[config.mk]
export PLATFORM = asap7
export DESIGN_NAME = game_progress_tracker_flat
export DESIGN_NICKNAME = d
export VERILOG_FILES = /design/src/rtl/game_progress_tracker_if.sv /design/src/rtl/game_progress_tracker.sv /design/src/flat_wrapper.sv
export SDC_FILE = /design/constraint.sdc
export NUM_CORES = 1
export LEC_CHECK = 0
export ABC_AREA = 1
export BUFFER_PORTS_ARGS = -buffer_cell BUFx2_ASAP7_75t_R
export CORE_MARGIN = 0.5
export CORE_UTILIZATION = 50
export CORNER = BC
export DETAILED_ROUTE_END_ITERATION = 10
export GPL_TIMING_DRIVEN = 0
export PLACE_DENSITY = 0.83
export SYNTH_ARGS = -nofsm -noshare
export SYNTH_HDL_FRONTEND = slang
export SYNTH_SLANG_ARGS = --single-unit
export TNS_END_PERCENT = 50
[constraint.sdc]
# times in ps, capacitances in fF
create_clock -name clk -period 270 [get_ports clk]
set_clock_uncertainty 5 [all_clocks]
set_input_delay 81 -clock clk [delete_from_list [all_inputs] [get_ports clk]]
set_output_delay 81 -clock clk [all_outputs]
set_load 2 [all_outputs]
[src/rtl/game_progress_tracker_if.sv]
// rtl/game_progress_tracker_if.sv - event/status bundle between game logic and the progress tracker
//
// Purpose: groups the game-event inputs and the HUD status outputs of
// game_progress_tracker into one port.
// Ports (slave = tracker side):
//   start, pause, brick_hit, ball_lost : game events / controls into the tracker
//   total_health                       : health total of the level being entered
//   state, health_left, lives_left,
//   level, level_clear, win, lose      : registered status out of the tracker
interface game_progress_tracker_if #(
  parameter int HEALTH_W = 10
);
  logic                start;
  logic                pause;
  logic                brick_hit;
  logic                ball_lost;
  logic [HEALTH_W-1:0] total_health;
  logic [2:0]          state;
  logic [HEALTH_W-1:0] health_left;
  logic [3:0]          lives_left;
  logic [3:0]          level;
  logic                level_clear;
  logic                win;
  logic                lose;

  modport master (
    output start, pause, brick_hit, ball_lost, total_health,
    input  state, health_left, lives_left, level, level_clear, win, lose
  );

  modport slave (
    input  start, pause, brick_hit, ball_lost, total_health,
    output state, health_left, lives_left, level, level_clear, win, lose
  );
endinterface

[src/rtl/game_progress_tracker.sv]
// rtl/game_progress_tracker.sv - brick-breaker level/lives/health progress controller
//
// Purpose: counts down brick health per level, tracks lives and level index,
// and sequences IDLE -> PLAY -> CLEAR -> (PLAY | WIN), or PLAY -> LOSE.
// Ports:
//   clk    : clock
//   resetn : synchronous active-low reset
//   bus    : game_progress_tracker_if.slave (events in, registered status out)
module game_progress_tracker #(
  parameter int HEALTH_W     = 10,
  parameter int LEVELS       = 3,
  parameter int LIVES        = 3,
  parameter int CLEAR_CYCLES = 4
) (
  input  logic                   clk,
  input  logic                   resetn,
  game_progress_tracker_if.slave bus
);
  localparam int CNT_W = (CLEAR_CYCLES > 1) ? $clog2(CLEAR_CYCLES) : 1;

  typedef enum logic [2:0] {
    S_IDLE  = 3'd0,
    S_PLAY  = 3'd1,
    S_CLEAR = 3'd2,
    S_WIN   = 3'd3,
    S_LOSE  = 3'd4
  } state_t;

  state_t              state_q, state_d;
  logic [HEALTH_W-1:0] health_q, health_d;
  logic [3:0]          lives_q, lives_d;
  logic [3:0]          level_q, level_d;
  logic [CNT_W-1:0]    cnt_q, cnt_d;
  logic                lc_q, lc_d;
  logic                win_q, win_d;
  logic                lose_q, lose_d;

  always_ff @(posedge clk) begin
    if (!resetn) begin
      state_q  <= S_IDLE;
      health_q <= '0;
      lives_q  <= '0;
      level_q  <= '0;
      cnt_q    <= '0;
      lc_q     <= 1'b0;
      win_q    <= 1'b0;
      lose_q   <= 1'b0;
    end else begin
      state_q  <= state_d;
      health_q <= health_d;
      lives_q  <= lives_d;
      level_q  <= level_d;
      cnt_q    <= cnt_d;
      lc_q     <= lc_d;
      win_q    <= win_d;
      lose_q   <= lose_d;
    end
  end

  always_comb begin
    state_d  = state_q;
    health_d = health_q;
    lives_d  = lives_q;
    level_d  = level_q;
    cnt_d    = cnt_q;
    lc_d     = 1'b0;

    case (state_q)
      S_IDLE, S_WIN, S_LOSE: begin
        if (bus.start) begin
          level_d  = '0;
          lives_d  = 4'(LIVES);
          health_d = bus.total_health;
          cnt_d    = '0;
          if (bus.total_health == '0) begin
            state_d = S_CLEAR;
            lc_d    = 1'b1;
          end else begin
            state_d = S_PLAY;
          end
        end
      end

      S_PLAY: begin
        if (!bus.pause) begin
          // The hit is resolved first; a clearing hit swallows a same-cycle ball loss.
          if (bus.brick_hit && health_q == HEALTH_W'(1)) begin
            health_d = '0;
            state_d  = S_CLEAR;
            lc_d     = 1'b1;
            cnt_d    = '0;
          end else begin
            if (bus.brick_hit && health_q > HEALTH_W'(1))
              health_d = health_q - HEALTH_W'(1);
            if (bus.ball_lost) begin
              if (lives_q > 4'd1) begin
                lives_d = lives_q - 4'd1;
              end else begin
                lives_d = '0;
                state_d = S_LOSE;
              end
            end
          end
        end
      end

      S_CLEAR: begin
        if (cnt_q == CNT_W'(CLEAR_CYCLES - 1)) begin
          cnt_d = '0;
          if (level_q == 4'(LEVELS - 1)) begin
            state_d = S_WIN;
          end else begin
            level_d  = level_q + 4'd1;
            health_d = bus.total_health;
            if (bus.total_health == '0) begin
              // Empty level: go straight through another CLEAR period.
              state_d = S_CLEAR;
              lc_d    = 1'b1;
            end else begin
              state_d = S_PLAY;
            end
          end
        end else begin
          cnt_d = cnt_q + CNT_W'(1);
        end
      end

      default: state_d = S_IDLE;
    endcase

    // Registered from the next state so the flags rise together with state.
    win_d  = (state_d == S_WIN);
    lose_d = (state_d == S_LOSE);
  end

  assign bus.state       = state_q;
  assign bus.health_left = health_q;
  assign bus.lives_left  = lives_q;
  assign bus.level       = level_q;
  assign bus.level_clear = lc_q;
  assign bus.win         = win_q;
  assign bus.lose        = lose_q;
endmodule

[src/flat_wrapper.sv]
// flat-port wrapper written by rule: the top's interface ports become plain ports
module game_progress_tracker_flat 
#(
  parameter int HEALTH_W     = 10,
  parameter int LEVELS       = 3,
  parameter int LIVES        = 3,
  parameter int CLEAR_CYCLES = 4
)
  (clk, resetn, bus_start, bus_pause, bus_brick_hit, bus_ball_lost, bus_total_health, bus_state, bus_health_left, bus_lives_left, bus_level, bus_level_clear, bus_win, bus_lose);
  game_progress_tracker_if #(.HEALTH_W(HEALTH_W)) bus_i ();
  input  logic clk;
  input  logic resetn;
  input wire logic [$bits(bus_i.start)-1:0] bus_start;
  input wire logic [$bits(bus_i.pause)-1:0] bus_pause;
  input wire logic [$bits(bus_i.brick_hit)-1:0] bus_brick_hit;
  input wire logic [$bits(bus_i.ball_lost)-1:0] bus_ball_lost;
  input wire logic [$bits(bus_i.total_health)-1:0] bus_total_health;
  output wire logic [$bits(bus_i.state)-1:0] bus_state;
  output wire logic [$bits(bus_i.health_left)-1:0] bus_health_left;
  output wire logic [$bits(bus_i.lives_left)-1:0] bus_lives_left;
  output wire logic [$bits(bus_i.level)-1:0] bus_level;
  output wire logic [$bits(bus_i.level_clear)-1:0] bus_level_clear;
  output wire logic [$bits(bus_i.win)-1:0] bus_win;
  output wire logic [$bits(bus_i.lose)-1:0] bus_lose;
  assign bus_i.start = bus_start;
  assign bus_i.pause = bus_pause;
  assign bus_i.brick_hit = bus_brick_hit;
  assign bus_i.ball_lost = bus_ball_lost;
  assign bus_i.total_health = bus_total_health;
  assign bus_state = bus_i.state;
  assign bus_health_left = bus_i.health_left;
  assign bus_lives_left = bus_i.lives_left;
  assign bus_level = bus_i.level;
  assign bus_level_clear = bus_i.level_clear;
  assign bus_win = bus_i.win;
  assign bus_lose = bus_i.lose;
  game_progress_tracker #(.HEALTH_W(HEALTH_W), .LEVELS(LEVELS), .LIVES(LIVES), .CLEAR_CYCLES(CLEAR_CYCLES)) u_core (.clk(clk), .resetn(resetn), .bus(bus_i));
endmodule
# After elaboration in Yosys (flattened, before gate mapping)
# Index checks and enable logic that the tools add are counted.
[totals]
input_bits = 16
n_memories = 0
ram_bits = 0
mem_bits_ro = 0
latch_bits = 0
regBits = 26
word_cells = 81
output_inout_bits = 24
[op_classes]
bitwise = 0
mux = 38
n_shift = 0
div_mod_pow = 0
add_sub_neg = 4
eq_ne = 17
magnitude_cmp = 2
n_reduce_logical = 12
multipliers = 0
[ops]
columns = ["op", "count"]
rows = [
  ["$mux W10", 6],
  ["$mux W4", 8],
  ["$pmux W10 S3", 1],
  ["$mux W3", 7],
  ["$pmux W4 S2", 2],
  ["$eq A10 B1 Y1 const B", 1],
  ["$gt A10 B1 Y1 const B", 1],
  ["$logic_not A10 Y1", 1],
  ["$mux W2", 5],
  ["$ne A2 B2 Y1 const B", 5],
  ["$sub A10 B1 Y10 const B", 1],
  ["$eq A3 B2 Y1 const B", 3],
  ["$pmux W3 S3", 1],
  ["$reduce_and A4 Y1", 2],
  ["$eq A3 B3 Y1 const B", 2],
  ["$mux W1", 6],
  ["$pmux W2 S3", 1],
  ["$reduce_and A6 Y1", 1],
  ["$reduce_and A5 Y1", 1],
  ["$add A4 B1 Y4 const B", 1],
  ["$eq A4 B2 Y1 const B", 1],
  ["$gt A4 B1 Y1 const B", 1],
  ["$ne A2 B1 Y1 const B", 2],
  ["$reduce_bool A2 Y1", 2],
  ["other kinds (10)", 11],
]

# Logic depth before layout (Yosys ltp)
# Gate-level depths: netlist (run 1).
[depth]
depth_word = 7
ltp_mapped = 10
ltp_nobuf = 9

# Worst setup path after synthesis (run 1)
# OpenSTA, ideal clock, no wires.
[synth_timing]
kind = "register to register"
startpoint = "reg u_core.state_q[1] (netlist: u_core.bus.state[1])"
endpoint = "reg u_core.health_q[2] (netlist: u_core.bus.health_left[2])"
stages_incl_launch_ff = 10
t_arrival_ps = 192.2
t_required_ps = 249.7
setup_ps = 15.3
period_less_slack_ps = 212.5
path_buffers = 1
setup_slack_ps = 57.5
cell_sequence = "DFFHQNx1 -> NAND2x2 -> NOR2x2 -> NAND2x1 -> OAI21x1 -> NOR3x1 -> NAND2x1 -> BUFx6f -> AND2x4 -> NOR2x2"
[synth_via]
elab_chain_len = 4
word_cells_on_any_way = 14
cone_classes = "9 x eq/ne; 1 x mux; 4 x reduce/logical"
[synth_rtl]
columns = ["item", "line_no", "rtl"]
rows = [
  ["start, declared", "game_progress_tracker.sv:29", "state_t state_q, state_d;"],
  ["start signal, assigned", "game_progress_tracker.sv:49", "state_q <= state_d;"],
  ["$eq A3 B2 Y1, or another cell as far along", "game_progress_tracker.sv:68", "case (state_q)"],
  ["$reduce_or A3 Y1", "game_progress_tracker.sv:68", ""],
  ["$ne A2 B2 Y1 (no source line) / $reduce_bool A3 Y1 (equally long branches)", "--", ""],
  ["$reduce_and A6 Y1 (no source line)", "--", ""],
  ["end signal, assigned", "game_progress_tracker.sv:50", "health_q <= health_d;"],
  ["end, declared", "game_progress_tracker.sv:30", "logic [HEALTH_W-1:0] health_q, health_d;"],
]
# Several ways; a longest one is shown, not always the timed one.
# A chain may end at the register's enable or synchronous reset.

# Worst setup path in the final report (run 1)
[layout_timing]
startpoint = "reg u_core.state_q[1] (netlist: u_core.bus.state[1])"
endpoint = "reg u_core.health_q[9] (netlist: u_core.bus.health_left[9])"
# The elaborated chain is that of the path after synthesis.

==> results.tsv, run 1 <==
stage	metric	value	unit
timing	Max Slew Vio Count	0	
worst_setup_path	critical path type	flip-flop to flip-flop	
hold_path	Hold Path Sink	u_core.bus.lives_left[3]$_SDFFE_PN0P_	
power_and_ir_drop	Flop pwr share	37.1	%
synth	synthesized flop and latch total	25	
synth	sequential fraction of the synthesis area	24.3	%
route	initial drt markers	9	
timing	Tcrit/Tclk final	84.6	%
route	Detailed Routing Iterations Pass 1	2	
die	IO Pins	40	
power_and_ir_drop	clock share of power	18.2	%
place	Cell Area, Placed	34.4	um^2
synth	Netlist cell types	27	
power_and_ir_drop	Worst VDD drop	3.17	mV
die	DIE WIDTH	8.75	um
hold_path	hold wc startpoint	u_core.bus.lives_left[3]$_SDFFE_PN0P_	
power_and_ir_drop	switching pwr	0.181	mW
timing	hold_ws	47.5	ps
layout	final instance area	34.9	um^2
clock_network	clock buffer depth	2	
synth	Ys Warns	1	
timing	minimum clock period	228	ps
clock_network	total CTS buffers	3	
timing	Worst Slack Setup Final	41.6	ps
synth	Mapped Area	30.0	um^2
worst_setup_path	Worst R2R Setup Slack	42	ps
global_route	first-pass GRT wire length	873	um
global_route	pin count of the biggest net entering global routing	15	
worst_setup_path	CP Data Required Time	294	ps
die	core area	58.0	um^2
place	PortBufs	38	
timing	Max-slew headroom	72.5	%
synth	Synthesized Nets	274	
clock_network	CTS tree	done	
synth	top-area cell type share of the netlist area	24.3	%
worst_setup_path	Crit. End Element	flip-flop	
timing	setup_tns	0	ps
global_route	GR Overflow Total	0	
die	Die ar.	76.5	um^2
place	Placed Cells	352	
clock_network	clock sink count	25	
layout	number of diodes	0	
worst_setup_path	crit path DAT	252	ps
power_and_ir_drop	pwr dens	13400	nW/um^2
synth	dominant cell type by area after synthesis	DFFHQNx1	
hold_path	class of the worst hold path	flip-flop to flip-flop	
power_and_ir_drop	P_int	0.284	mW
layout	share of cells above drive strength 1	32.3	%
worst_setup_path	R2R Path End	u_core.bus.health_left[9]$_SDFFE_PN0P_	
synth	ys async rst share	0	%
layout	post-layout util	60.2	%
route	DR DRC count	0	
die	DIE HEIGHT	8.75	um
layout	Synth-to-Final Area Change	16.2	%
clock_network	Root Buffer	BUFx2	
layout	final layout net count	317	
synth	synth top area cells	DFFHQNx1, OAI21x1, AOI21x1	
power_and_ir_drop	Pleak	21.9	nW
synth	Post-Synthesis Cells	258	
global_route	vias in the first global route	2136	
synth	Synth Area per Inst	0.116	um^2
route	WL per Instance	1.41	um
status	outcome	finished clean	
power_and_ir_drop	net switching fraction of the power	38.9	%
hold_path	Hold Path Depth	3	
worst_setup_path	crit path launch type	flip-flop	
timing	RSZ-0062 raised after global routing	no	
job	# Max-Cap Violations	0	
global_route	gr usage total	8.68	%
worst_setup_path	crit path launch	u_core.bus.state[1]$_SDFF_PN0_	
clock_network	# Post-CTS Setup Buffers	0	
worst_setup_path	worst reg2reg startpoint	u_core.bus.state[1]$_SDFF_PN0_	
timing	top achievable clock speed	4380	MHz
layout	leading cell type in the layout, fill and taps excluded	BUFx2	
power_and_ir_drop	total power	0.466	mW
route	Vias	2150	
place	dpl ws	40.9	ps
layout	FILL cells	339	
place	RD Place Congestion	0.515	
worst_setup_path	worst reg2reg path depth	9	
timing	Slew @ Worst Pin	88.0	ps
power_and_ir_drop	combinational share of power	44.7	%
route	vias per cell	6.04	
worst_setup_path	CP max FO	10	
place	hpwl dp	422	um
synth	ys flop type	DFFHQNx1	
route	post-route ant nets	0	
route	Routed WL	502	um
die	Initial Util	51.8	%
timing	Hold Fails Final Rpt	0	
clock_network	post-CTS resize count	0	
layout	most frequent cells in the layout	BUFx2, INVx1, NAND2x1, NOR2x1	
timing	final-report setup violation count	0	
layout	fin cells	356	
clock_network	hold_buf cts	0	
clock_network	Clock Latency Late Sink	38	ps
die	Placement Rows	28	
clock_network	Worst-path clk slew	32	ps
clock_network	H-tree depth	1	
==> sequential cells by signal, indices dropped and copies added, names as in the netlist <==
signal	cells
u_core.bus.health_left	10
u_core.bus.level_clear	1
u_core.bus.win	1
u_core.bus.level	4
u_core.bus.state	3
u_core.bus.lives_left	4
u_core.cnt_q	2
==> worst max-delay path, stage by stage, from the launching register on <==
cell and delay, ps:
DFFHQNx1 62, NAND2x2 22, NOR2x2 19, NAND2x1 14, OAI21x1 24, NOR3x1 15
NAND2x1 13, BUFx6f 20, AND2x4 17, NOR2x2 6
==> layout make-up <==
| cell class | count | area [um^2] | share of cell area [%] |
|---|---|---|---|
| flip-flops and latches | 25 | 7.29 | 20.9 |
| clock buffers | 4 | 0.452 | 1.30 |
| well taps | 56 | 1.63 | 4.68 |
| inverters | 44 | 2.04 | 5.85 |
| multi-input cells | 181 | 19.8 | 56.9 |
| plain buffers | 8 | 0.846 | 2.42 |
| repair buffers | 38 | 2.77 | 7.94 |
==> layer usage <==
metal / wire length, um / GRT usage [%]
M2: 199 / 19.3
M3: 246 / 18.6
M4: 43 / 1.94
M5: 13 / 1.91
M6: 0 / 0
M7: 0 / 0
==> power by group through the flow <==
| stage | Combinational, mW | Sequential (mW) | Clock (mW) |
|---|---|---|---|
| global route | 0.217 | 0.174 | 0.0890 |
| detailed placement | 0.209 | 0.178 | 0 |
| floorplan | 0.178 | 0.176 | 0 |
| finish | 0.208 | 0.173 | 0.0849 |
| global placement | 0.207 | 0.178 | 0 |
| CTS | 0.209 | 0.173 | 0.0861 |
==> worst max-delay path by stage <==
stage	end	slack, ps	cells past startpoint
3_3_place_gp	u_core.bus.health_left[1]$_SDFFE_PN0P_	42	9
6_report	u_core.bus.health_left[9]$_SDFFE_PN0P_	42	9
2_1_floorplan	u_core.bus.health_left[2]$_SDFFE_PN0P_	57	9
5_1_grt	bus_health_left[7]	36	2
3_5_place_dp	u_core.bus.health_left[9]$_SDFFE_PN0P_	41	9
4_1_cts	bus_health_left[7]	41	2
==> synth_stat cells, types with 2 or more instances <==
cell / n
INVx1: 41
NAND2x1: 29
NOR2x1: 28
DFFHQNx1: 25
OAI21x1: 25
AOI21x1: 22
AO21x1: 13
NOR2x2: 12
AND2x4: 10
AND2x2: 7
NAND3x1: 6
OA21x2: 6
AND3x1: 5
BUFx2: 4
XOR2x2: 4
AOI22x1: 3
BUFx6f: 3
OR4x1: 3
NAND2x2: 2
NOR3x1: 2
OR2x2: 2
==> cell families after synthesis <==
logic type	Yosys count	share of synthesized area [%]
compound gates	70	26.0
flops	25	24.3
simple gates	107	37.9
xor+xnor	4	2.14
buf+inv	52	9.62
Power figures use the tool's default switching activity.
==> run 2, diff against run 1 <==
- clock period: 270 -> 230 ps (I/O delays scaled with it)
==> run 2 against run 1 <==
Compared with the run above:
- routed wire length grew 0.20%
- first-iteration DRC count unchanged
- clock-buffer cell count is the same
- cell count unchanged
- critical path depth stayed put
- fmax up 2.6%
- total power rose by 18%
- die area did not move
- sequential share of layout area increased by 0.066 points
- design area is essentially flat
- worst setup slack got worse by 34 ps
- critical endpoint unchanged
- largest cell class unchanged
- largest power group unchanged
==> results.tsv, run 2 (synthesis gave the netlist of run 1 again) <==
stage	metric	value	unit
status	outcome	finished clean	
power_and_ir_drop	pwr dens	15700	nW/um^2
worst_setup_path	Top delay family on crit path	simple AND/OR/NAND/NOR gates	
route	Routed WL	503	um
layout	post-layout util	60.2	%
worst_setup_path	buffers plus inverters on the worst setup path	1	
clock_network	total CTS buffers	3	
layout	leading cell type in the layout, fill and taps excluded	BUFx2	
worst_setup_path	slowest stage delay, CP	61	ps
timing	Hold Fails Final Rpt	0	
job	# Max-Cap Violations	0	
clock_network	# Post-CTS Setup Buffers	0	
layout	Synth-to-Final Area Change	16.3	%
clock_network	Clock Latency Late Sink	37	ps
clock_network	Worst-path clk slew	33	ps
layout	share of cells above drive strength 1	33.0	%
power_and_ir_drop	total power	0.547	mW
worst_setup_path	CP Data Required Time	254	ps
global_route	first-pass GRT wire length	873	um
global_route	GR Overflow Total	0	
route	WL per Instance	1.41	um
clock_network	clock sink count	25	
clock_network	CTS tree	done	
clock_network	clock buffer depth	2	
die	core area	58.0	um^2
worst_setup_path	crit path launch type	flip-flop	
worst_setup_path	CP max FO	10	
worst_setup_path	worst-path cell chain	NAND2x2 > NOR2x2 > NAND2x1 > OAI21x1 > NOR3x1 > NAND2x1 > BUFx6f > AND2x4 > NOR2x2	
global_route	pin count of the biggest net entering global routing	15	
route	post-route ant nets	0	
place	hpwl dp	422	um
timing	Worst Slack Setup Final	7.44	ps
die	DIE WIDTH	8.75	um
timing	final-report setup violation count	0	
power_and_ir_drop	Pleak	22.0	nW
route	initial drt markers	9	
timing	Max-slew headroom	72.7	%
die	Die ar.	76.5	um^2
hold_path	class of the worst hold path	input port to flip-flop	
layout	Largest register FFs	10	
clock_network	H-tree depth	1	
clock_network	Root Buffer	BUFx2	
timing	RSZ-0062 raised after global routing	no	
layout	number of diodes	0	
layout	area of the multi-input gates	19.8	um^2
die	Placement Rows	28	
die	DIE HEIGHT	8.75	um
layout	FF+latch area	7.32	um^2
worst_setup_path	Worst R2R Setup Slack	7	ps
timing	top achievable clock speed	4490	MHz
power_and_ir_drop	Worst VDD drop	3.74	mV
layout	final layout net count	317	
timing	minimum clock period	223	ps
worst_setup_path	critical path type	flip-flop to flip-flop	
timing	hold_ws	45.6	ps
route	DR DRC count	0	
place	RD Place Congestion	0.515	
timing	Slew @ Worst Pin	87.4	ps
die	Initial Util	51.8	%
worst_setup_path	CP max-delay cell	DFFHQNx2	
global_route	gr usage total	8.68	%
die	IO Pins	40	
place	dpl ws	2.62	ps
place	PortBufs	38	
global_route	vias in the first global route	2136	
worst_setup_path	crit path DAT	246	ps
timing	Max Slew Vio Count	0	
clock_network	hold_buf cts	0	
route	vias per cell	6.04	
worst_setup_path	Crit. End Element	flip-flop	
layout	FILL cells	340	
timing	setup_tns	0	ps
layout	most frequent cells in the layout	BUFx2, INVx1, NAND2x1, NOR2x1, OAI21x1	
route	Vias	2149	
timing	Tcrit/Tclk final	96.8	%
route	Detailed Routing Iterations Pass 1	2	
-- run 2: cell types whose count changed in the layout (fill, tap and decap cells not counted) --
cell and change:
DFFHQNx2 +2, DFFHQNx1 -2
-- run 2: per-stage QoR --
step | cell area, um^2 | instances
after global routing | 34.9 | 356
after detailed placement | 34.4 | 352
after floorplan | 30.0 | 258
final | 34.9 | 356
after CTS | 34.9 | 356
after global placement | 34.4 | 352
-- run 2: cell type report --
| cell class | instances | area share (%) |
|---|---|---|
| sequential | 25 | 21.0 |
| tap | 56 | 4.68 |
| multi-input combinational | 181 | 56.9 |
| clock buffer | 4 | 1.29 |
| buffer | 8 | 2.42 |
| timing repair buffer | 38 | 7.94 |
| inverter | 44 | 5.85 |
-- run 2: power breakdown --
part | switching (mW) | internal (mW) | total [mW]
clock | 0.0523 | 0.0476 | 0.0999
sequential | 0.0205 | 0.183 | 0.203
combinational | 0.140 | 0.104 | 0.244
total | 0.213 | 0.334 | 0.547
-- run 2: worst register-to-register path: stages (launching register included) --
cell and delay, ps:
DFFHQNx2 61, NAND2x2 19, NOR2x2 18, NAND2x1 15
OAI21x1 24, NOR3x1 15, NAND2x1 13, BUFx6f 20
AND2x4 18, NOR2x2 7
-- run 2: path summary, 6_finish.rpt --
path                                                  to                                   from  depth (start not counted)
hold / removal    u_core.bus.health_left[8]$_SDFFE_PN0P_                                 resetn                          3
setup / recovery  u_core.bus.health_left[9]$_SDFFE_PN0P_         u_core.bus.state[1]$_SDFF_PN0_                          9
hold reg to reg    u_core.bus.lives_left[3]$_SDFFE_PN0P_  u_core.bus.lives_left[3]$_SDFFE_PN0P_                          3
setup reg to reg  u_core.bus.health_left[9]$_SDFFE_PN0P_         u_core.bus.state[1]$_SDFF_PN0_                          9
-- run 2: layer usage --
metal / track usage (%) / up-vias / wire (um)
M1: - / 899 / -
M2: 19.3 / 1135 / 196
M3: 18.6 / 95 / 249
M4: 1.94 / 20 / 44
M5: 1.91 / 0 / 12
M6: 0 / 0 / 0
M7: 0 / - / 0
-- run 2: timing repair --
action                                 4_1_cts  5_1_grt
setup endpoints to repair                    0       10
resized for setup                            0        2
endpoints found under the hold margin        0        0
